This design was run with a modified .lib file in place of the original IHP SG13G2 PDK's. Gate delays, capacitances and power were changed (see the excerpt below), so these are not the results of the original IHP SG13G2. The PDK's .lef, .gds and wire RC files are unchanged.

**src/rtl/display_pkg.sv**
```systemverilog
`default_nettype none
// ============================================================================
//  Module      : display_pkg
//  Description : Shared constants and types for the even-BCD counter display:
//                active-high seven-segment patterns (seg[0]=a .. seg[6]=g),
//                the digit-index type used by the scan logic and the default
//                prescaler divisors.
//  Revision    : 1.0 - initial release
// ============================================================================
package display_pkg;

  localparam logic [6:0] SEG_0     = 7'h3F;
  localparam logic [6:0] SEG_1     = 7'h06;
  localparam logic [6:0] SEG_2     = 7'h5B;
  localparam logic [6:0] SEG_3     = 7'h4F;
  localparam logic [6:0] SEG_4     = 7'h66;
  localparam logic [6:0] SEG_5     = 7'h6D;
  localparam logic [6:0] SEG_6     = 7'h7D;
  localparam logic [6:0] SEG_7     = 7'h07;
  localparam logic [6:0] SEG_8     = 7'h7F;
  localparam logic [6:0] SEG_9     = 7'h6F;
  localparam logic [6:0] SEG_BLANK = 7'h00;

  // Which of the three digits is currently being driven.
  typedef enum logic [1:0] {
    DIG_UNITS    = 2'd0,
    DIG_TENS     = 2'd1,
    DIG_HUNDREDS = 2'd2
  } digit_idx_t;

  localparam int unsigned DEF_COUNT_DIV = 10;
  localparam int unsigned DEF_SCAN_DIV  = 4;

endpackage
`default_nettype wire

```
**src/rtl/bcd_to_7seg.sv**
```systemverilog
`default_nettype none
// ============================================================================
//  Module      : bcd_to_7seg
//  Description : 4-bit BCD to active-high seven-segment pattern. Non-BCD
//                codes blank the digit.
//  Ports       : bcd_i [3:0] - BCD digit
//                seg_o [6:0] - active-high pattern, seg_o[0]=a .. seg_o[6]=g
//  Revision    : 1.0 - initial release
// ============================================================================
module bcd_to_7seg
  import display_pkg::*;
(
  input  logic [3:0] bcd_i,
  output logic [6:0] seg_o
);

  always_comb begin
    seg_o = SEG_BLANK;
    case (bcd_i)
      4'd0:    seg_o = SEG_0;
      4'd1:    seg_o = SEG_1;
      4'd2:    seg_o = SEG_2;
      4'd3:    seg_o = SEG_3;
      4'd4:    seg_o = SEG_4;
      4'd5:    seg_o = SEG_5;
      4'd6:    seg_o = SEG_6;
      4'd7:    seg_o = SEG_7;
      4'd8:    seg_o = SEG_8;
      4'd9:    seg_o = SEG_9;
      default: seg_o = SEG_BLANK;
    endcase
  end

endmodule
`default_nettype wire

```
**src/rtl/even_bcd_counter_display.sv**
```systemverilog
`default_nettype none
// ============================================================================
//  Module      : even_bcd_counter_display
//  Description : 3-digit BCD counter stepping by two (000..998, wrapping),
//                paced by an enable-gated prescaler, shown on a
//                time-multiplexed 3-digit seven-segment display with
//                selectable common-cathode / common-anode polarity.
//  Ports       : clk       - system clock, rising edge
//                rst_n     - synchronous reset, ACTIVE HIGH despite the name
//                en        - count enable (freezes count and its prescaler)
//                cathod    - 1 = common-cathode, 0 = common-anode
//                seg[6:0]  - segment drive (a=bit0), polarity per cathod
//                an[2:0]   - digit select: units, tens, hundreds
//                dp        - decimal point, always off
//                other_an  - unused board digit selects, always off
//                units/tens/hundreds - raw BCD digits for debug
//  Revision    : 1.0 - initial release
// ============================================================================
module even_bcd_counter_display
  import display_pkg::*;
#(
  parameter int unsigned COUNT_DIV = DEF_COUNT_DIV,
  parameter int unsigned SCAN_DIV  = DEF_SCAN_DIV
) (
  input  logic       clk,
  input  logic       rst_n,
  input  logic       en,
  input  logic       cathod,
  output logic [6:0] seg,
  output logic [2:0] an,
  output logic       dp,
  output logic [4:0] other_an,
  output logic [3:0] units,
  output logic [3:0] tens,
  output logic [3:0] hundreds
);

  // A divisor of 1 still needs a 1-bit counter that never leaves zero.
  localparam int unsigned CNT_W  = (COUNT_DIV > 1) ? $clog2(COUNT_DIV) : 1;
  localparam int unsigned SCAN_W = (SCAN_DIV  > 1) ? $clog2(SCAN_DIV)  : 1;
  localparam logic [CNT_W-1:0]  CNT_MAX  = CNT_W'(COUNT_DIV - 1);
  localparam logic [SCAN_W-1:0] SCAN_MAX = SCAN_W'(SCAN_DIV - 1);

  logic [CNT_W-1:0]  cnt_q, cnt_d;
  logic [SCAN_W-1:0] scan_cnt_q, scan_cnt_d;
  digit_idx_t        scan_idx_q, scan_idx_d;
  logic [3:0]        units_q, units_d;
  logic [3:0]        tens_q, tens_d;
  logic [3:0]        hundreds_q, hundreds_d;
  logic              step;
  logic [3:0]        sel_digit;
  logic [2:0]        sel_onehot;
  logic [6:0]        pattern;

  // Count prescaler and BCD step
  always_comb begin
    step       = en && (cnt_q == CNT_MAX);
    cnt_d      = cnt_q;
    units_d    = units_q;
    tens_d     = tens_q;
    hundreds_d = hundreds_q;

    if (en) begin
      cnt_d = step ? '0 : cnt_q + CNT_W'(1);
    end

    if (step) begin
      if (units_q == 4'd8) begin
        units_d = 4'd0;
        if (tens_q == 4'd9) begin
          tens_d = 4'd0;
          // 998 -> 000: hundreds rolls over with no carry-out.
          hundreds_d = (hundreds_q == 4'd9) ? 4'd0 : hundreds_q + 4'd1;
        end else begin
          tens_d = tens_q + 4'd1;
        end
      end else begin
        units_d = units_q + 4'd2;
      end
    end
  end

  // Free-running display scan, independent of en
  always_comb begin
    scan_cnt_d = scan_cnt_q + SCAN_W'(1);
    scan_idx_d = scan_idx_q;
    if (scan_cnt_q == SCAN_MAX) begin
      scan_cnt_d = '0;
      case (scan_idx_q)
        DIG_UNITS: scan_idx_d = DIG_TENS;
        DIG_TENS:  scan_idx_d = DIG_HUNDREDS;
        default:   scan_idx_d = DIG_UNITS;
      endcase
    end
  end

  always_ff @(posedge clk) begin
    if (rst_n) begin
      cnt_q      <= '0;
      scan_cnt_q <= '0;
      scan_idx_q <= DIG_UNITS;
      units_q    <= 4'd0;
      tens_q     <= 4'd0;
      hundreds_q <= 4'd0;
    end else begin
      cnt_q      <= cnt_d;
      scan_cnt_q <= scan_cnt_d;
      scan_idx_q <= scan_idx_d;
      units_q    <= units_d;
      tens_q     <= tens_d;
      hundreds_q <= hundreds_d;
    end
  end

  // Digit mux
  always_comb begin
    sel_digit  = units_q;
    sel_onehot = 3'b001;
    case (scan_idx_q)
      DIG_UNITS: begin
        sel_digit  = units_q;
        sel_onehot = 3'b001;
      end
      DIG_TENS: begin
        sel_digit  = tens_q;
        sel_onehot = 3'b010;
      end
      default: begin
        sel_digit  = hundreds_q;
        sel_onehot = 3'b100;
      end
    endcase
  end

  bcd_to_7seg u_dec (
    .bcd_i (sel_digit),
    .seg_o (pattern)
  );

  // Common-cathode drives segments high and digit selects low; common-anode
  // is the exact inverse. "Off" for dp/other_an follows the same rule.
  assign seg      = cathod ? pattern : ~pattern;
  assign an       = cathod ? ~sel_onehot : sel_onehot;
  assign dp       = ~cathod;
  assign other_an = {5{cathod}};

  assign units    = units_q;
  assign tens     = tens_q;
  assign hundreds = hundreds_q;

endmodule
`default_nettype wire

```
**config.mk**
```make
export PLATFORM = ihp-sg13g2
export DESIGN_NAME = even_bcd_counter_display
export DESIGN_NICKNAME = d
export VERILOG_FILES = /design/src/rtl/display_pkg.sv /design/src/rtl/bcd_to_7seg.sv /design/src/rtl/even_bcd_counter_display.sv
export SDC_FILE = /design/constraint.sdc
export NUM_CORES = 1
export LEC_CHECK = 0
export BUFFER_PORTS_ARGS = -buffer_cell sg13g2_buf_2
export CORE_MARGIN = 20
export CORE_UTILIZATION = 40
export DETAILED_ROUTE_END_ITERATION = 12
export GPL_ROUTABILITY_DRIVEN = 1
export LIB_FILES = /design/modified/sg13g2_stdcell_typ_1p20V_25C.lib
export PLACE_DENSITY = 0.62
export SETUP_SLACK_MARGIN = 0.15
export SYNTH_ARGS = -nofsm -noshare
export SYNTH_HDL_FRONTEND = slang
export SYNTH_SLANG_ARGS = --single-unit
```
**constraint.sdc**
```tcl
create_clock -name clk -period 2.5 [get_ports clk]
set_clock_uncertainty 0.2 [all_clocks]
set_input_delay 0.25 -clock clk [delete_from_list [all_inputs] [get_ports clk]]
set_output_delay 0.25 -clock clk [all_outputs]
set_load 0.005 [all_outputs]
```
**ihp-sg13g2_excerpts/config.mk**
```make
# From ihp-sg13g2/config.mk (excerpt)
# A value set with ?= is a default, which the design's own settings replace.
export DONT_USE_CELLS += \
sg13g2_lgcp_1 \
sg13g2_sighold \
sg13g2_slgcp_1 \
sg13g2_dfrbp_2
export IO_PLACER_V ?= Metal2
export IO_PLACER_H ?= Metal3
export MIN_ROUTING_LAYER    ?= Metal2
export MAX_ROUTING_LAYER    ?= Metal5
```
**ihp-sg13g2_excerpts/tech.lef**
```lef
# From ihp-sg13g2/lef/sg13g2_tech.lef (excerpt)
LAYER Metal2
  TYPE ROUTING ;
  DIRECTION VERTICAL ;
  PITCH 0.48 ;
  WIDTH 0.20 ;
END Metal2
LAYER Metal3
  TYPE ROUTING ;
  DIRECTION HORIZONTAL ;
  PITCH 0.42 ;
  WIDTH 0.20 ;
END Metal3
LAYER Metal4
  TYPE ROUTING ;
  DIRECTION VERTICAL ;
  PITCH 0.48 ;
  WIDTH 0.20 ;
END Metal4
LAYER Metal5
  TYPE ROUTING ;
  DIRECTION HORIZONTAL ;
  PITCH 0.42 ;
  WIDTH 0.20 ;
END Metal5
# From ihp-sg13g2/lef/sg13g2_stdcell.lef (excerpt)
SITE CoreSite
  CLASS CORE ;
  SIZE 0.48 BY 3.78 ;
END CoreSite
```
**ihp-sg13g2_excerpts/setRC.tcl**
```tcl
# From ihp-sg13g2/setRC.tcl (excerpt)
# Resistance in kohm and capacitance in pF, per um of wire. Final timing uses extracted values instead.
set_layer_rc -layer Metal2 -resistance 2.53519E-03 -capacitance 1.69121E-04
set_layer_rc -layer Metal3 -resistance 1.54329E-03 -capacitance 1.82832E-04
set_layer_rc -layer Metal4 -resistance 6.31424E-04 -capacitance 1.66454E-04
set_layer_rc -layer Metal5 -resistance 6.84051E-04 -capacitance 8.57431E-05
set_wire_rc -signal -resistance 2.07259E-03 -capacitance 1.73072E-04
set_wire_rc -clock -resistance 2.48603E-03 -capacitance 1.44812E-04
```
**ihp-sg13g2_excerpts/modified/cells.lib**
```liberty
/* modified .lib: these are not the original PDK's values */
/* An excerpt, not the whole library; the values are the modified ones that the flow read. It holds,
   for a selection of cell families, the type with the most total area after synthesis (run 1). It
   also covers part of the worst setup path after synthesis (run 1). Some of that path's arcs have
   their delay table, with only the index points near the path's slews and loads. Of an arc's
   conditions, only those that set its delay on the path are kept. The other tables are samples, cut
   to their first index points. Everything else is left out. */
/* /design/modified/sg13g2_stdcell_typ_1p20V_25C.lib (modified) */
library (sg13g2_stdcell_typ_1p20V_25C) {
  delay_model : table_lookup;
  capacitive_load_unit (1,pf);
  leakage_power_unit : "1pW";
  time_unit : "1ns";
  voltage_unit : "1V";
  nom_voltage : 1.2;
  power_lut_template (POWER_7x7ds1) {
    variable_1 : input_transition_time;
    variable_2 : total_output_net_capacitance;
  }
  lu_table_template (TIMING_DELAY_7x7ds1) {
    variable_1 : input_net_transition;
    variable_2 : total_output_net_capacitance;
  }
  power_lut_template (passive_POWER_7x1ds1) {
    variable_1 : input_transition_time;
  }
  cell (sg13g2_a21oi_1) {
    area : 9.072;
    cell_leakage_power : 73.2653;
    pin (Y) {
      direction : "output";
      function : "!((A1*A2)+B1)";
      timing () {
        related_pin : "A2";
        timing_sense : negative_unate;
        timing_type : combinational;
        cell_rise (TIMING_DELAY_7x7ds1) {
          index_1 ("0.0186, 0.0966");
          index_2 ("0.0234, 0.039");
          values ( \
            "0.229335, 0.340462", \
            "0.270154, 0.381454" \
          );
        }
      }
    }
    pin (A1) {
      direction : "input";
      capacitance : 0.0022303;
      rise_capacitance : 0.00220958;
      fall_capacitance : 0.00225102;
    }
    pin (A2) {
      direction : "input";
      capacitance : 0.00225662;
      rise_capacitance : 0.00229091;
      fall_capacitance : 0.00222234;
    }
    pin (B1) {
      direction : "input";
      capacitance : 0.00212993;
      rise_capacitance : 0.00218211;
      fall_capacitance : 0.00207776;
    }
  }
  cell (sg13g2_and2_1) {
    area : 9.072;
    cell_leakage_power : 61.9245;
    pin (X) {
      direction : "output";
      function : "(A*B)";
      timing () {
        related_pin : "A";
        timing_sense : positive_unate;
        timing_type : combinational;
        cell_rise (TIMING_DELAY_7x7ds1) {
          index_1 ("0.0186, 0.0966");
          index_2 ("0.001, 0.0234");
          values ( \
            "0.101435, 0.206675", \
            "0.150685, 0.257415" \
          );
        }
      }
    }
    pin (A) {
      direction : "input";
      capacitance : 0.00233916;
      rise_capacitance : 0.00234082;
      fall_capacitance : 0.00233748;
    }
    pin (B) {
      direction : "input";
      capacitance : 0.00233323;
      rise_capacitance : 0.00238234;
      fall_capacitance : 0.00228412;
    }
  }
  cell (sg13g2_buf_1) {
    area : 7.2576;
    cell_leakage_power : 72.8092;
    pin (X) {
      direction : "output";
      function : "A";
      timing () {
        related_pin : "A";
        timing_sense : positive_unate;
        timing_type : combinational;
        cell_fall (TIMING_DELAY_7x7ds1) {
          index_1 ("0.0186, 0.0966");
          index_2 ("0.001, 0.0234, 0.039");
          values ( \
            "0.0721967, 0.147811, 0.1956", \
            "0.117109, 0.194726, 0.242606" \
          );
        }
      }
      internal_power () {
        related_pin : "A";
        rise_power (POWER_7x7ds1) {
          index_1 ("0.0186, 0.0966");
          index_2 ("0.001, 0.0234");
          values ( \
            "0.00314293, 0.00336843", \
            "0.00299368, 0.00317851" \
          );
        }
      }
    }
    pin (A) {
      direction : "input";
      capacitance : 0.00165227;
      rise_capacitance : 0.00167369;
      fall_capacitance : 0.00163086;
    }
  }
  cell (sg13g2_dfrbpq_1) {
    area : 48.9888;
    cell_leakage_power : 214.417;
    pin (Q) {
      direction : "output";
      function : "IQ";
      timing () {
        related_pin : "CLK";
        timing_sense : non_unate;
        timing_type : rising_edge;
        cell_fall (TIMING_DELAY_7x7ds1) {
          index_1 ("0.0186, 0.0966");
          index_2 ("0.001, 0.0234");
          values ( \
            "0.226799, 0.307403", \
            "0.282084, 0.362874" \
          );
        }
      }
    }
    pin (CLK) {
      direction : "input";
      capacitance : 0.00285277;
      rise_capacitance : 0.00305843;
      fall_capacitance : 0.00261283;
      internal_power () {
        rise_power (passive_POWER_7x1ds1) {
          index_1 ("0.0186, 0.0966, 0.174");
          values ( \
            "0.00640714, 0.00618309, 0.0061984" \
          );
        }
      }
    }
    pin (D) {
      direction : "input";
      capacitance : 0.00146221;
      rise_capacitance : 0.00145182;
      fall_capacitance : 0.00147261;
    }
    pin (RESET_B) {
      direction : "input";
      capacitance : 0.00523926;
      rise_capacitance : 0.00524949;
      fall_capacitance : 0.00523073;
    }
    ff (IQ,IQN) {
      clear : "RESET_B'";
      clocked_on : "CLK";
      next_state : "D";
    }
  }
  cell (sg13g2_inv_1) {
    area : 5.4432;
    cell_leakage_power : 31.5016;
    pin (Y) {
      direction : "output";
      function : "!(A)";
      timing () {
        related_pin : "A";
        timing_sense : negative_unate;
        timing_type : combinational;
        cell_rise (TIMING_DELAY_7x7ds1) {
          index_1 ("0.0186, 0.0966");
          index_2 ("0.001, 0.0234, 0.039");
          values ( \
            "0.0224155, 0.0925376, 0.139669", \
            "0.0434184, 0.138843, 0.187853" \
          );
        }
      }
    }
    pin (A) {
      direction : "input";
      capacitance : 0.00249468;
      rise_capacitance : 0.0025397;
      fall_capacitance : 0.00244967;
    }
  }
  cell (sg13g2_mux2_1) {
    area : 18.144;
    cell_leakage_power : 167.511;
    pin (X) {
      direction : "output";
      function : "(!S*A0)+(S*A1)";
      timing () {
        related_pin : "A0";
        timing_sense : positive_unate;
        timing_type : combinational;
        cell_fall (TIMING_DELAY_7x7ds1) {
          index_1 ("0.0966, 0.174");
          index_2 ("0.001, 0.0234, 0.039");
          values ( \
            "0.216355, 0.343231, 0.406506", \
            "0.256571, 0.387257, 0.451031" \
          );
        }
      }
    }
    pin (A0) {
      direction : "input";
      capacitance : 0.00211322;
      rise_capacitance : 0.00214549;
      fall_capacitance : 0.00208094;
    }
    pin (A1) {
      direction : "input";
      capacitance : 0.0021923;
      rise_capacitance : 0.00222444;
      fall_capacitance : 0.00216016;
    }
    pin (S) {
      direction : "input";
      capacitance : 0.00383824;
      rise_capacitance : 0.00387341;
      fall_capacitance : 0.00380306;
    }
  }
  cell (sg13g2_nand3_1) {
    area : 9.072;
    cell_leakage_power : 47.0798;
    pin (Y) {
      direction : "output";
      function : "!(A*B*C)";
    }
    pin (A) {
      direction : "input";
      capacitance : 0.00267819;
      rise_capacitance : 0.00271164;
      fall_capacitance : 0.00264473;
    }
    pin (B) {
      direction : "input";
      capacitance : 0.00279883;
      rise_capacitance : 0.00289687;
      fall_capacitance : 0.00270079;
    }
    pin (C) {
      direction : "input";
      capacitance : 0.00277063;
      rise_capacitance : 0.00288323;
      fall_capacitance : 0.00265802;
    }
  }
  cell (sg13g2_nand3b_1) {
    area : 12.7008;
    pin (Y) {
      direction : "output";
      function : "!(!A_N*B*C)";
      timing () {
        related_pin : "C";
        timing_sense : negative_unate;
        timing_type : combinational;
        cell_fall (TIMING_DELAY_7x7ds1) {
          index_1 ("0.0186, 0.0966");
          index_2 ("0.001, 0.0234");
          values ( \
            "0.0710769, 0.231647", \
            "0.100562, 0.267802" \
          );
        }
      }
    }
    pin (A_N) {
      direction : "input";
      capacitance : 0.00206698;
      rise_capacitance : 0.00209484;
      fall_capacitance : 0.00203911;
    }
    pin (B) {
      direction : "input";
      capacitance : 0.00276497;
      rise_capacitance : 0.00286327;
      fall_capacitance : 0.00266666;
    }
    pin (C) {
      direction : "input";
      capacitance : 0.00278055;
      rise_capacitance : 0.00289337;
      fall_capacitance : 0.00266773;
    }
  }
  cell (sg13g2_nor2_1) {
    area : 7.2576;
    cell_leakage_power : 58.8757;
    pin (Y) {
      direction : "output";
      function : "!(A+B)";
      timing () {
        related_pin : "A";
        timing_sense : negative_unate;
        timing_type : combinational;
        cell_rise (TIMING_DELAY_7x7ds1) {
          index_1 ("0.0186, 0.0966");
          index_2 ("0.001, 0.0234");
          values ( \
            "0.0557907, 0.22998", \
            "0.0872621, 0.271373" \
          );
        }
      }
    }
    pin (A) {
      direction : "input";
      capacitance : 0.00322312;
      rise_capacitance : 0.00319291;
      fall_capacitance : 0.00325333;
    }
    pin (B) {
      direction : "input";
      capacitance : 0.0030942;
      rise_capacitance : 0.00317234;
      fall_capacitance : 0.00301606;
    }
  }
  cell (sg13g2_o21ai_1) {
    area : 9.072;
    cell_leakage_power : 60.7872;
    pin (Y) {
      direction : "output";
      function : "!((A1+A2)*B1)";
      timing () {
        related_pin : "A1";
        timing_sense : negative_unate;
        timing_type : combinational;
        cell_rise (TIMING_DELAY_7x7ds1) {
          index_1 ("0.0186, 0.0966");
          index_2 ("0.001, 0.0234, 0.039");
          values ( \
            "0.0995938, 0.333204, 0.493166", \
            "0.142069, 0.381488, 0.541871" \
          );
        }
      }
    }
    pin (A1) {
      direction : "input";
      capacitance : 0.00242752;
      rise_capacitance : 0.00249421;
      fall_capacitance : 0.00236082;
    }
    pin (A2) {
      direction : "input";
      capacitance : 0.00240523;
      rise_capacitance : 0.00253983;
      fall_capacitance : 0.00227064;
    }
    pin (B1) {
      direction : "input";
      capacitance : 0.00231093;
      rise_capacitance : 0.00237573;
      fall_capacitance : 0.00224614;
    }
  }
  cell (sg13g2_or3_1) {
    area : 12.7008;
    cell_leakage_power : 98.7576;
    pin (X) {
      direction : "output";
      function : "(A+B+C)";
      timing () {
        related_pin : "A";
        timing_sense : positive_unate;
        timing_type : combinational;
        cell_rise (TIMING_DELAY_7x7ds1) {
          index_1 ("0.0186, 0.0966");
          index_2 ("0.001, 0.0234, 0.039");
          values ( \
            "0.096189, 0.196974, 0.262101", \
            "0.157109, 0.258481, 0.323549" \
          );
        }
      }
    }
    pin (A) {
      direction : "input";
      capacitance : 0.00199756;
      rise_capacitance : 0.0020057;
      fall_capacitance : 0.00198942;
    }
    pin (B) {
      direction : "input";
      capacitance : 0.00194628;
      rise_capacitance : 0.00197457;
      fall_capacitance : 0.00191798;
    }
    pin (C) {
      direction : "input";
      capacitance : 0.00185037;
      rise_capacitance : 0.00192453;
      fall_capacitance : 0.00177622;
    }
  }
  cell (sg13g2_tiehi) {
    area : 7.2576;
    cell_leakage_power : 23.8071;
    pin (L_HI) {
      direction : "output";
      function : "1";
    }
  }
  cell (sg13g2_xnor2_1) {
    area : 14.5152;
    cell_leakage_power : 126.599;
    pin (Y) {
      direction : "output";
      function : "!(A^B)";
      timing () {
        related_pin : "B";
        timing_sense : positive_unate;
        timing_type : combinational;
        when : "A";
        cell_fall (TIMING_DELAY_7x7ds1) {
          index_1 ("0.0186, 0.0966");
          index_2 ("0.001, 0.0234");
          values ( \
            "0.0791339, 0.179509", \
            "0.114354, 0.217383" \
          );
        }
      }
      internal_power () {
        related_pin : "B";
        rise_power (POWER_7x7ds1) {
          index_1 ("0.0186, 0.0966");
          index_2 ("0.001, 0.0234");
          values ( \
            "0.00715919, 0.00712944", \
            "0.00685572, 0.00699761" \
          );
        }
      }
    }
    pin (A) {
      direction : "input";
      capacitance : 0.00483474;
      rise_capacitance : 0.00486328;
      fall_capacitance : 0.0048062;
    }
    pin (B) {
      direction : "input";
      capacitance : 0.00437595;
      rise_capacitance : 0.00439426;
      fall_capacitance : 0.00435763;
    }
  }
}
```
# results with the modified .lib
-- Word-level counts from Yosys, hierarchy flattened
Memory sizes are Yosys's and may differ from the RTL's.
Index checks and enable logic that the tools add are counted.
- add/sub/neg operators: 5
- equal/unequal tests: 6
- muxes and demuxes: 9
- reductions and logical operators: 5
- bitwise logic cells: 3
- operators with widths (cell ; number):
    == test 4 bit (second input constant) ; 4
    two-way mux 4 bit ; 4
    adder 4 x 1 -> 4 bit (second input constant) ; 3
    case mux 4 bit (2 select lines) ; 1
    two-way mux 7 bit ; 1
    inverter 7 bit ; 1
    case mux 3 bit (2 select lines) ; 1
    adder 4 x 2 -> 4 bit (second input constant) ; 1
    case mux 2 bit (2 select lines) ; 1
    two-way mux 3 bit ; 1
    inverter 3 bit ; 1
    AND reduction 3 bit ; 1
    adder 2 x 1 -> 2 bit (second input constant) ; 1
    == test 2 x 1 -> 1 bit (second input constant) ; 1
    == test 2 bit (second input constant) ; 1
    zero test 2 bit ; 1
    AND reduction 2 bit ; 1
    OR reduction 2 bit ; 1
    logical AND 1 bit ; 1
    inverter 1 bit ; 1
- flip-flop bits (word level): 20
- output and inout port bits: 28
- input bits: 4
- logic and storage cells: 35
- memories: 1
- bits in read-only memories: 112
- memories (memory ; words ; width ; rd ports ; clocked after Yosys merged registers in ; write ports ; RTL line ; RTL):
    (name not given) ; 16 ; 7 ; 1 ; 0 ; 0 ; bcd_to_7seg.sv:19 ; case (bcd_i)

-- Depth between registers and ports, before layout
Gate-level depths: netlist (run 1).
An unclocked memory read counts as a cell.
- depth in word-level cells: 5
- mapped depth: 7

-- Modules after synthesis
Synthesis (run 1) repeated with hierarchy kept, for this count alone.
- cell total of the unflattened synthesis: 175
- area, all modules: 2532.9 µm²
- modules (own cells, without submodules) (module ; instances ; cells an instance ; area each (µm²) ; seq. area each (µm²)):
    even_bcd_counter_display ; 1 ; 148 ; 2242.6 ; 930.8
    bcd_to_7seg ; 1 ; 27 ; 290.3 ; 0.0

-- Least setup slack after synthesis (run 1)
Ideal clock, no wire load.
- path type: register -> output
- from: register units_q[1] (netlist: units[1])
- to: output port seg[3]
- cell stages (with the launch flop): 7
- buffers on the path: 1
- data arrival time: 1350 ps
- path slack: 700 ps
- data required time: 2050 ps
- cell sequence: dfrbpq_1 -> buf_1 -> mux2_1 -> a21oi_1 -> a21o_1 -> nand3b_1 -> xnor2_1
- word-level cells in the longest chain between the ends: 4
- RTL lines (item ; RTL line ; RTL):
    start, declared ; even_bcd_counter_display.sv:47 ; logic [3:0] units_q, units_d;
    start signal, assigned ; even_bcd_counter_display.sv:109 ; units_q <= units_d;
    case mux 4 bit (2 select lines) (*) ; even_bcd_counter_display.sv:119 ; case (scan_idx_q)
    memory read (16 x 7 bit) (*) ; -- ;
    inverter 7 bit ; even_bcd_counter_display.sv:142 ; assign seg = cathod ? pattern : ~pattern;
    two-way mux 7 bit (*) ; even_bcd_counter_display.sv:142 ;
    end, declared ; even_bcd_counter_display.sv:29 ; output logic [6:0] seg,
Every way passes the cells marked *; elsewhere a longest branch is shown, timed or not.

-- Worst setup path in the final report (run 1)
- from: register scan_idx_q[0]
- to: output port seg[3]
- word-level cells in the longest chain between the ends: 5
- elaborated cells on any way between the ends: 6
- classes of those cells: eq/ne (1); mux (2); bitwise (1); reduce/logical (1); memory (1)
- RTL lines (item ; RTL line ; RTL):
    start, declared ; even_bcd_counter_display.sv:46 ; digit_idx_t scan_idx_q, scan_idx_d;
    start signal, assigned ; even_bcd_counter_display.sv:108 ; scan_idx_q <= scan_idx_d;
    == test 2 x 1 -> 1 bit or zero test 2 bit (tied branches) ; even_bcd_counter_display.sv:119 ;
    case mux 4 bit (2 select lines) (*) ; even_bcd_counter_display.sv:119 ;
    memory read (16 x 7 bit) (*) ; -- ;
    inverter 7 bit ; even_bcd_counter_display.sv:142 ;
    two-way mux 7 bit (*) ; even_bcd_counter_display.sv:142 ;
Marks and branches as above.

-- Use of the excerpt's cells after synthesis (run 1)
- instances and area (cell ; number ; area of all instances (µm²)):
    dfrbpq_1 ; 19 ; 930.8
    xnor2_1 ; 16 ; 232.2
    buf_1 ; 18 ; 130.6
    nor2_1 ; 17 ; 123.4
    a21oi_1 ; 13 ; 117.9
    mux2_1 ; 6 ; 108.9
    nand3_1 ; 10 ; 90.7
    o21ai_1 ; 9 ; 81.6
    nand3b_1 ; 5 ; 63.5
    inv_1 ; 7 ; 38.1
    and2_1 ; 4 ; 36.3
    or3_1 ; 1 ; 12.7
    tiehi ; 1 ; 7.3
    other types (18) ; 56 ; 591.4
    total ; 182 ; 2565.4

-- Slew, load and delay along the worst setup path after synthesis (run 1)
Ideal clock, no wire load.
- path type: register -> output
- clock arrival at the launching flip-flop: 0.0000 ns
- arcs (cell ; pins ; transitions ; input transition (ns) ; fanout ; output load (pF) ; arc delay (ns) ; arrival at the output (ns)):
    dfrbpq_1 ; CLK to Q ; rise to fall ; 0.0000 ; 2 ; 0.0066 ; 0.2339 ; 0.2339
    buf_1 ; A to X ; fall to fall ; 0.0450 ; 7 ; 0.0233 ; 0.1634 ; 0.3973
    mux2_1 ; A0 to X ; fall to fall ; 0.1093 ; 1 ; 0.0022 ; 0.2299 ; 0.6272
    a21oi_1 ; A2 to Y ; fall to rise ; 0.0592 ; 10 ; 0.0249 ; 0.2616 ; 0.8888
    a21o_1 ; A2 to X ; rise to rise ; 0.2833 ; 2 ; 0.0058 ; 0.2259 ; 1.1146
    nand3b_1 ; C to Y ; rise to fall ; 0.0539 ; 1 ; 0.0044 ; 0.1090 ; 1.2236
    xnor2_1 ; B to Y ; fall to fall ; 0.0828 ; 1 ; 0.0050 ; 0.1265 ; 1.3500
- data arrival time: 1.3500 ns
- data required time: 2.0500 ns
- path slack: 0.7000 ns

# results with the modified .lib
==> flow_summary.toml, run 1 <==
[critical_path]
critPathMaxFanout = 7
crit_start = "scan_idx_q[0]$_SDFFE_PP0P_"
worstReg2RegStart = "tens[1]$_SDFFE_PP0P_"
critical_path_class = "flop to output port"
reg2reg_to = "hundreds[2]$_SDFFE_PP0P_"
cp-start-kind = "flop"
crit_arrival_ns = 1.91
rrSetupSlack_ns = 0.59
reg2reg_depth = 6
cp-end-kind = "output port"
worst_ep_required_time_ns = 2.05

[clock_tree]
cts.htree.levels = 2
cts_buffers = 5
clockRootBuffer = "buf_4"
path_clk_slew_ns = 0.06
clkLatencyLatePin_ns = 0.26
holdBufCountCts = 0
cts_tree = "built"
cts.sinks = 19
cts_buffer_depth = 2

[power]
internal-power_w = 0.0003048
clockPowerShare_pct = 29.3
seqPwrFrac_pct = 61.7
powerDensity_mw_per_mm2 = 129.5
swShare_pct = 23.80
p_sw_w = 0.00009523
leakagePower_nw = 84.81
pwr-share-comb_pct = 9.0
ir_drop_v = 0.002665

[sta]
finalCritPeriodShare_pct = 94.58
maxSlewViolCount = 0
tns_ns = 0
slew-limit-headroom_pct = 86.47
rsz0062_at_grt = "true"
tightest_slew_ns = 0.3392
drv_fanout = 0
hold_viol = 0
setup_viol = 0
fin_crit_ns = 2.364
fmax_mhz = 422.9

[layout]
num-fill-cells = 382
antennaDiodeCount = 0
fin_nets = 240
area_delta_synth_final_pct = 20.44
drive_gt1_share_pct = 22.55
post-route-util_pct = 51.30

[detailed_routing]
drc = 0
ant_nets = 0
dr_total_vias = 1277
wire_per_inst_um = 20.84
vias_per_cell = 5.434
drt-initial-drc-count = 77
drt_wl_total_mm = 4.898
dr.pass1.iters = 4

[logic_synthesis]
avgSynthCellArea_sq_um = 14.10
ys_seq_elements = 19
yosys_warnings = 1
syn-instance-count = 182
synth_cell_types = 31
ys_seq_area_share_pct = 36.28
synth_ff_type = "dfrbpq_1"
syn_area_sq_mm = 0.002566

[floorplan]
start_util_pct = 42.59
ios = 32
fp-row-count = 20
die_x_um = 120.1
dieArea_sq_mm = 0.01442
taps = 0
die_y_um = 120.1
core_area_sq_mm = 0.006024

[run]
cap_violations = 0

[hold_path]
hold_class = "primary input to flop"
hp-start = "rst_n"
whs_path_depth = 2
whs_endpoint = "hundreds[1]$_SDFFE_PP0P_"

[grt]
grt_pass1_vias = 1256
gr-total-overflow = 0
gr-usage-all-layers_pct = 4.614
antenna_found_initial = 0
grt_max_degree = 9
grt_pass1_wl_mm = 7.531

[outcome]
status = "complete, no violations"

[place]
post-dp-hpwl_mm = 3.843
place.gp.congestion = 0.4821
portBuffers = 30
-- per-stage QoR --
step	total power, W	cells	instance area [sq um]	setup slack (ns)	hold WS (ns)
6_report	0.0004001	235	3090	0.1355	0.008903
3_5_place_dp	0.0002858	223	2912	0.2811	0.2355
3_3_place_gp	0.0002851	223	2912	0.3806	0.2263
5_1_grt	0.0004221	235	3090	0.05587	0.01869
2_1_floorplan	0.0002735	200	2696	0.7000	0.2006
4_1_cts	0.0004044	231	3025	0.1636	0.004855
-- critical path, stage by stage (launching register included) --
cell      delay, ns
dfrbpq_2       0.34
mux2_1         0.36
o21ai_1        0.24
buf_2          0.22
nand4_1        0.17
nand3b_1       0.10
xnor2_1        0.11
buf_2          0.13
-- metal layers --
metal | wire [um] | up-vias | global-route usage, % | part of all wire [%]
Metal1 | - | 713 | - | -
Metal4 | 47 | 0 | 0 | 0.96
Metal3 | 1852 | 10 | 6.630 | 38
Metal5 | 0 | - | 0 | 0
Metal2 | 2999 | 554 | 12.61 | 61
-- area by class of cell --
cell class	count	area (sq um)	area share, %
multi-input cells	135	1459	47.21
repair buffers	48	426.4	13.80
clock buffers	6	87.09	2.819
inverters	7	38.10	1.233
flip-flops and latches	19	934.4	30.24
tie cells	20	145.2	4.698
-- power by group through the flow --
stage / Clock, W / Combinational (W) / Sequential, W
floorplan: 0 / 0.0000253 / 0.000248
global placement: 0 / 0.0000349 / 0.000250
detailed placement: 0 / 0.0000352 / 0.000251
CTS: 0.000122 / 0.0000357 / 0.000247
global route: 0.000133 / 0.0000417 / 0.000247
finish: 0.000117 / 0.0000360 / 0.000247
-- how the worst max path moves through the flow --
stage | endpoint | slack, ns | cells after the start
after floorplan | seg[3] | 0.70 | 6
final | seg[3] | 0.14 | 7
after detailed placement | seg[3] | 0.28 | 6
after global placement | seg[3] | 0.38 | 6
after CTS | seg[4] | 0.16 | 7
after global routing | seg[3] | 0.06 | 7
-- cells in the mapped netlist, drive strengths merged (4+ instances only) --
master	number	area, sq um
xnor2	16	232.2
dfrbpq	19	930.8
nor2	18	134.3
nand2	12	90.72
inv	7	38.10
nor3	7	78.02
xor2	5	72.58
and2	4	36.29
nand3	10	90.72
o21ai	9	81.65
nand4	5	54.43
mux2	6	108.9
a21oi	13	117.9
buf	19	145.2
nand3b	5	63.50
nand2b	9	87.09
-- sequential cells by signal, indices dropped and copies added, names as in the netlist --
signal / count
cnt_q: 4
hundreds: 4
tens: 4
units: 3
scan_cnt_q: 2
scan_idx_q: 2
-- cell families after synthesis --
kind of cell / count (synthesis) / share of synthesized area (%)
AO/OA/AOI/OAI: 31 / 12.23
XOR/XNOR: 21 / 11.88
multiplexers: 6 / 4.243
flip-flops: 19 / 36.28
AND/OR/NAND/NOR: 77 / 27.65
other: 2 / 0.5658
buffers and inverters: 26 / 7.143
-- cell usage in the layout, fill, tap and decap left out, types with 2 or more instances in the layout --
master / synthesis / routed
a21o_1: 3 / 3
a21oi_1: 13 / 9
a21oi_2: 0 / 4
a221oi_1: 3 / 3
a22oi_1: 3 / 3
and2_1: 4 / 4
buf_1: 18 / 13
buf_2: 0 / 34
buf_4: 1 / 6
dfrbpq_1: 19 / 17
dfrbpq_2: 0 / 2
inv_1: 7 / 7
mux2_1: 6 / 6
nand2_1: 11 / 11
nand2b_1: 8 / 8
nand3_1: 10 / 10
nand3b_1: 5 / 5
nand4_1: 5 / 5
nor2_1: 17 / 17
nor2b_1: 3 / 3
nor3_1: 5 / 5
nor3_2: 2 / 2
o21ai_1: 9 / 9
tiehi: 1 / 19
xnor2_1: 16 / 16
xor2_1: 5 / 5
-- what timing repair did --
action,CTS,global route
setup endpoints to repair,7,6
resized for setup,3,7
setup buffers,2,4
pin swaps,1,1
(Power assumes the default switching activity.)
==> run 2: changes to the inputs <==
--- a/config.mk
+++ b/config.mk
@@ -5,13 +5,14 @@
 export SDC_FILE = /design/constraint.sdc
 export NUM_CORES = 1
 export LEC_CHECK = 0
+export ABC_AREA = 1
 export BUFFER_PORTS_ARGS = -buffer_cell sg13g2_buf_2
 export CORE_MARGIN = 20
 export CORE_UTILIZATION = 40
 export DETAILED_ROUTE_END_ITERATION = 12
 export GPL_ROUTABILITY_DRIVEN = 1
 export LIB_FILES = /design/modified/sg13g2_stdcell_typ_1p20V_25C.lib
-export PLACE_DENSITY = 0.62
+export PLACE_DENSITY = 0.63
 export SETUP_SLACK_MARGIN = 0.15
 export SYNTH_ARGS = -nofsm -noshare
 export SYNTH_HDL_FRONTEND = slang
# results with the modified .lib
==> run 2 against run 1 <==
  * Worst setup slack improved by 0.18 ns
  * Fmax increased by 8.1%
  * Critical path depth increased by 2
  * Routed wire length decreased by 11%
  * Core utilization decreased by 1.1 points
  * Clock-buffer cell count unchanged
  * Largest cell class unchanged
  * Largest power group unchanged
==> flow_summary.toml, run 2 <==
[clock_tree]
clockRootBuffer = "buf_4"
cts.htree.levels = 2
path_clk_slew_ns = 0.06
cts_buffer_depth = 2
cts.sinks = 19
cts_buffers = 5
holdBufCountCts = 0
cts_tree = "built"
clkLatencyLatePin_ns = 0.26

[detailed_routing]
wire_per_inst_um = 19.42
wl_metal2_mm = 2.315
vias_per_cell = 5.232
drt-initial-drc-count = 48
dr_total_vias = 1172
metal4_length_um = 110
wl_metal3_mm = 1.924
dr.pass1.iters = 4
drc = 0
ant_nets = 0
drt_wl_total_mm = 4.350

[hold_path]
whs_path_depth = 2
hold_class = "primary input to flop"
hp-start = "rst_n"
whs_endpoint = "units[1]$_SDFFE_PP0P_"

[critical_path]
cp-start-kind = "flop"
reg2reg_depth = 7
crit_arrival_ns = 1.74
worst_ep_required_time_ns = 2.05
worstReg2RegStart = "cnt_q[0]$_SDFFE_PP0P_"
reg2reg_to = "hundreds[3]$_SDFFE_PP0P_"
cp-end-kind = "output port"
critPathMaxFanout = 8
rrSetupSlack_ns = 0.63
critical_path_class = "flop to output port"

[floorplan]
core_area_sq_mm = 0.005378
taps = 0
die_y_um = 115.2
start_util_pct = 42.07
die_x_um = 115.2
fp-row-count = 19
ios = 32
dieArea_sq_mm = 0.01327

[sta]
drv_fanout = 0
finalCritPeriodShare_pct = 87.51
tns_ns = 0
fmax_mhz = 457.1
tightest_slew_ns = 0.3102
final.setup.worst_slack_ns = 0.3122
maxSlewViolCount = 0
fin_crit_ns = 2.188
rsz0062_at_grt = "false"
slew-limit-headroom_pct = 87.63
setup_viol = 0
hold_viol = 0

[layout]
num-fill-cells = 336
regArea_sq_um = 934.4
antennaDiodeCount = 0
post-route-util_pct = 50.17
mostFrequentLayoutCells = "nand2_1 (36), buf_2 (30), inv_1 (22)"
final_common_cell = "nand2_1"
fin_nets = 229
drive_gt1_share_pct = 20.09
multi_input_area_sq_mm = 0.001103
area_delta_synth_final_pct = 19.25

[grt]
grt_max_degree = 9
antenna_found_initial = 0
grt_pass1_wl_mm = 6.912
gr-usage-all-layers_pct = 4.664
gr-total-overflow = 0
grt_pass1_vias = 1142

[logic_synthesis]
syn-instance-count = 178
ys_seq_elements = 19
synth_top_cell_by_area = "dfrbpq_1"
synth_commonest_cells = "nand2_1 (36), inv_1 (22), dfrbpq_1 (19)"
synth_most_common_cell = "nand2_1"
synth_top_area_share_pct = 41.14
synth_ff_type = "dfrbpq_1"
yosys_warnings = 1
ys_seq_area_share_pct = 41.14
synth_cell_types = 21
avgSynthCellArea_sq_um = 12.71
yosys-top-cells-area = "dfrbpq_1 (41%), nand2_1 (12%), xnor2_1 (7.7%)"
syn_area_sq_mm = 0.002263

[place]
post-dp-hpwl_mm = 3.532
preCtsSetupSlack_ns = 0.5248
place.gp.congestion = 0.5454
portBuffers = 30

[run]
cap_violations = 0

[outcome]
status = "complete, no violations"

[power]
ir_drop_v = 0.001649
powerDensity_mw_per_mm2 = 147.1
leakagePower_nw = 76.55
run 2: cell count changes after synthesis, moves of 4 or more:
cell / change
nand3_1: +5
xnor2_1: -4
mux2_1: -6
inv_1: +15
buf_1: -9
nand2b_1: -7
and2_1: -4
xor2_1: -5
nand2_1: +25
run 2: worst max-delay path by stage:
stage | end | cells after the start | startpoint
floorplan | hundreds[1]$_SDFFE_PP0P_ | 7 | cnt_q[0]$_SDFFE_PP0P_
global placement | hundreds[1]$_SDFFE_PP0P_ | 8 | en
detailed placement | seg[5] | 9 | scan_idx_q[0]$_SDFFE_PP0P_
CTS | seg[5] | 9 | scan_idx_q[0]$_SDFFE_PP0P_
global route | seg[1] | 9 | scan_idx_q[1]$_SDFFE_PP0P_
finish | seg[5] | 9 | scan_idx_q[1]$_SDFFE_PP0P_
run 2: layer usage:
metal | global-route usage [%] | part of all wire [%]
Metal2 | 11.89 | 53
Metal4 | 0.2832 | 2.5
Metal5 | 0 | 0
Metal3 | 7.139 | 44
run 2: metrics by stage:
| step | power, W | instance area [sq um] | std cells | hold WS (ns) |
|---|---|---|---|---|
| 6_report | 0.0003968 | 2698 | 224 | 0.03622 |
| 4_1_cts | 0.0003998 | 2684 | 223 | 0.03499 |
| 3_5_place_dp | 0.0002835 | 2596 | 217 | 0.2567 |
| 5_1_grt | 0.0004197 | 2698 | 224 | 0.03401 |
| 3_3_place_gp | 0.0002821 | 2596 | 217 | 0.2430 |
| 2_1_floorplan | 0.0002704 | 2393 | 196 | 0.2196 |
run 2: logic make-up (layout without fill, tap and decap cells):
group / Yosys count / after routing / synth area share [%]
other: 2 / 20 / 0.6415
buffers and inverters: 35 / 63 / 9.623
DFF: 19 / 19 / 41.14
xor gates and xnor gates: 12 / 12 / 7.698
AOI/OAI and AO/OA: 27 / 27 / 10.83
and+or+nand+nor: 83 / 83 / 30.07
run 2: power breakdown:
part | internal [W] | switching, W
Clock | 0.0000481 | 0.0000685
Combinational | 0.0000111 | 0.0000226
Sequential | 0.000242 | 0.00000404
Total | 0.000302 | 0.0000952
run 2: what timing repair did:
item                                    in CTS  in global routing
endpoints found under the setup margin       0                  5
endpoints found under the hold margin        0                  0
setup buffers                                0                  1
resized for setup                            0                  3
run 2: worst max-delay path: stages, from the launching register on:
cell and delay (ns):
dfrbpq_2 0.34, inv_1 0.11, nand2_1 0.10, o21ai_1 0.24, inv_1 0.11, a21oi_1 0.17
nand2_1 0.11, nand2_1 0.07, xnor2_1 0.11, buf_2 0.13
run 2: final cells by class:
type | count | area share, %
tie cells | 20 | 5.380
clock buffers | 6 | 3.228
inverters | 24 | 4.976
multi-input cells | 122 | 40.89
repair buffers | 33 | 10.89
flip-flops and latches | 19 | 34.63
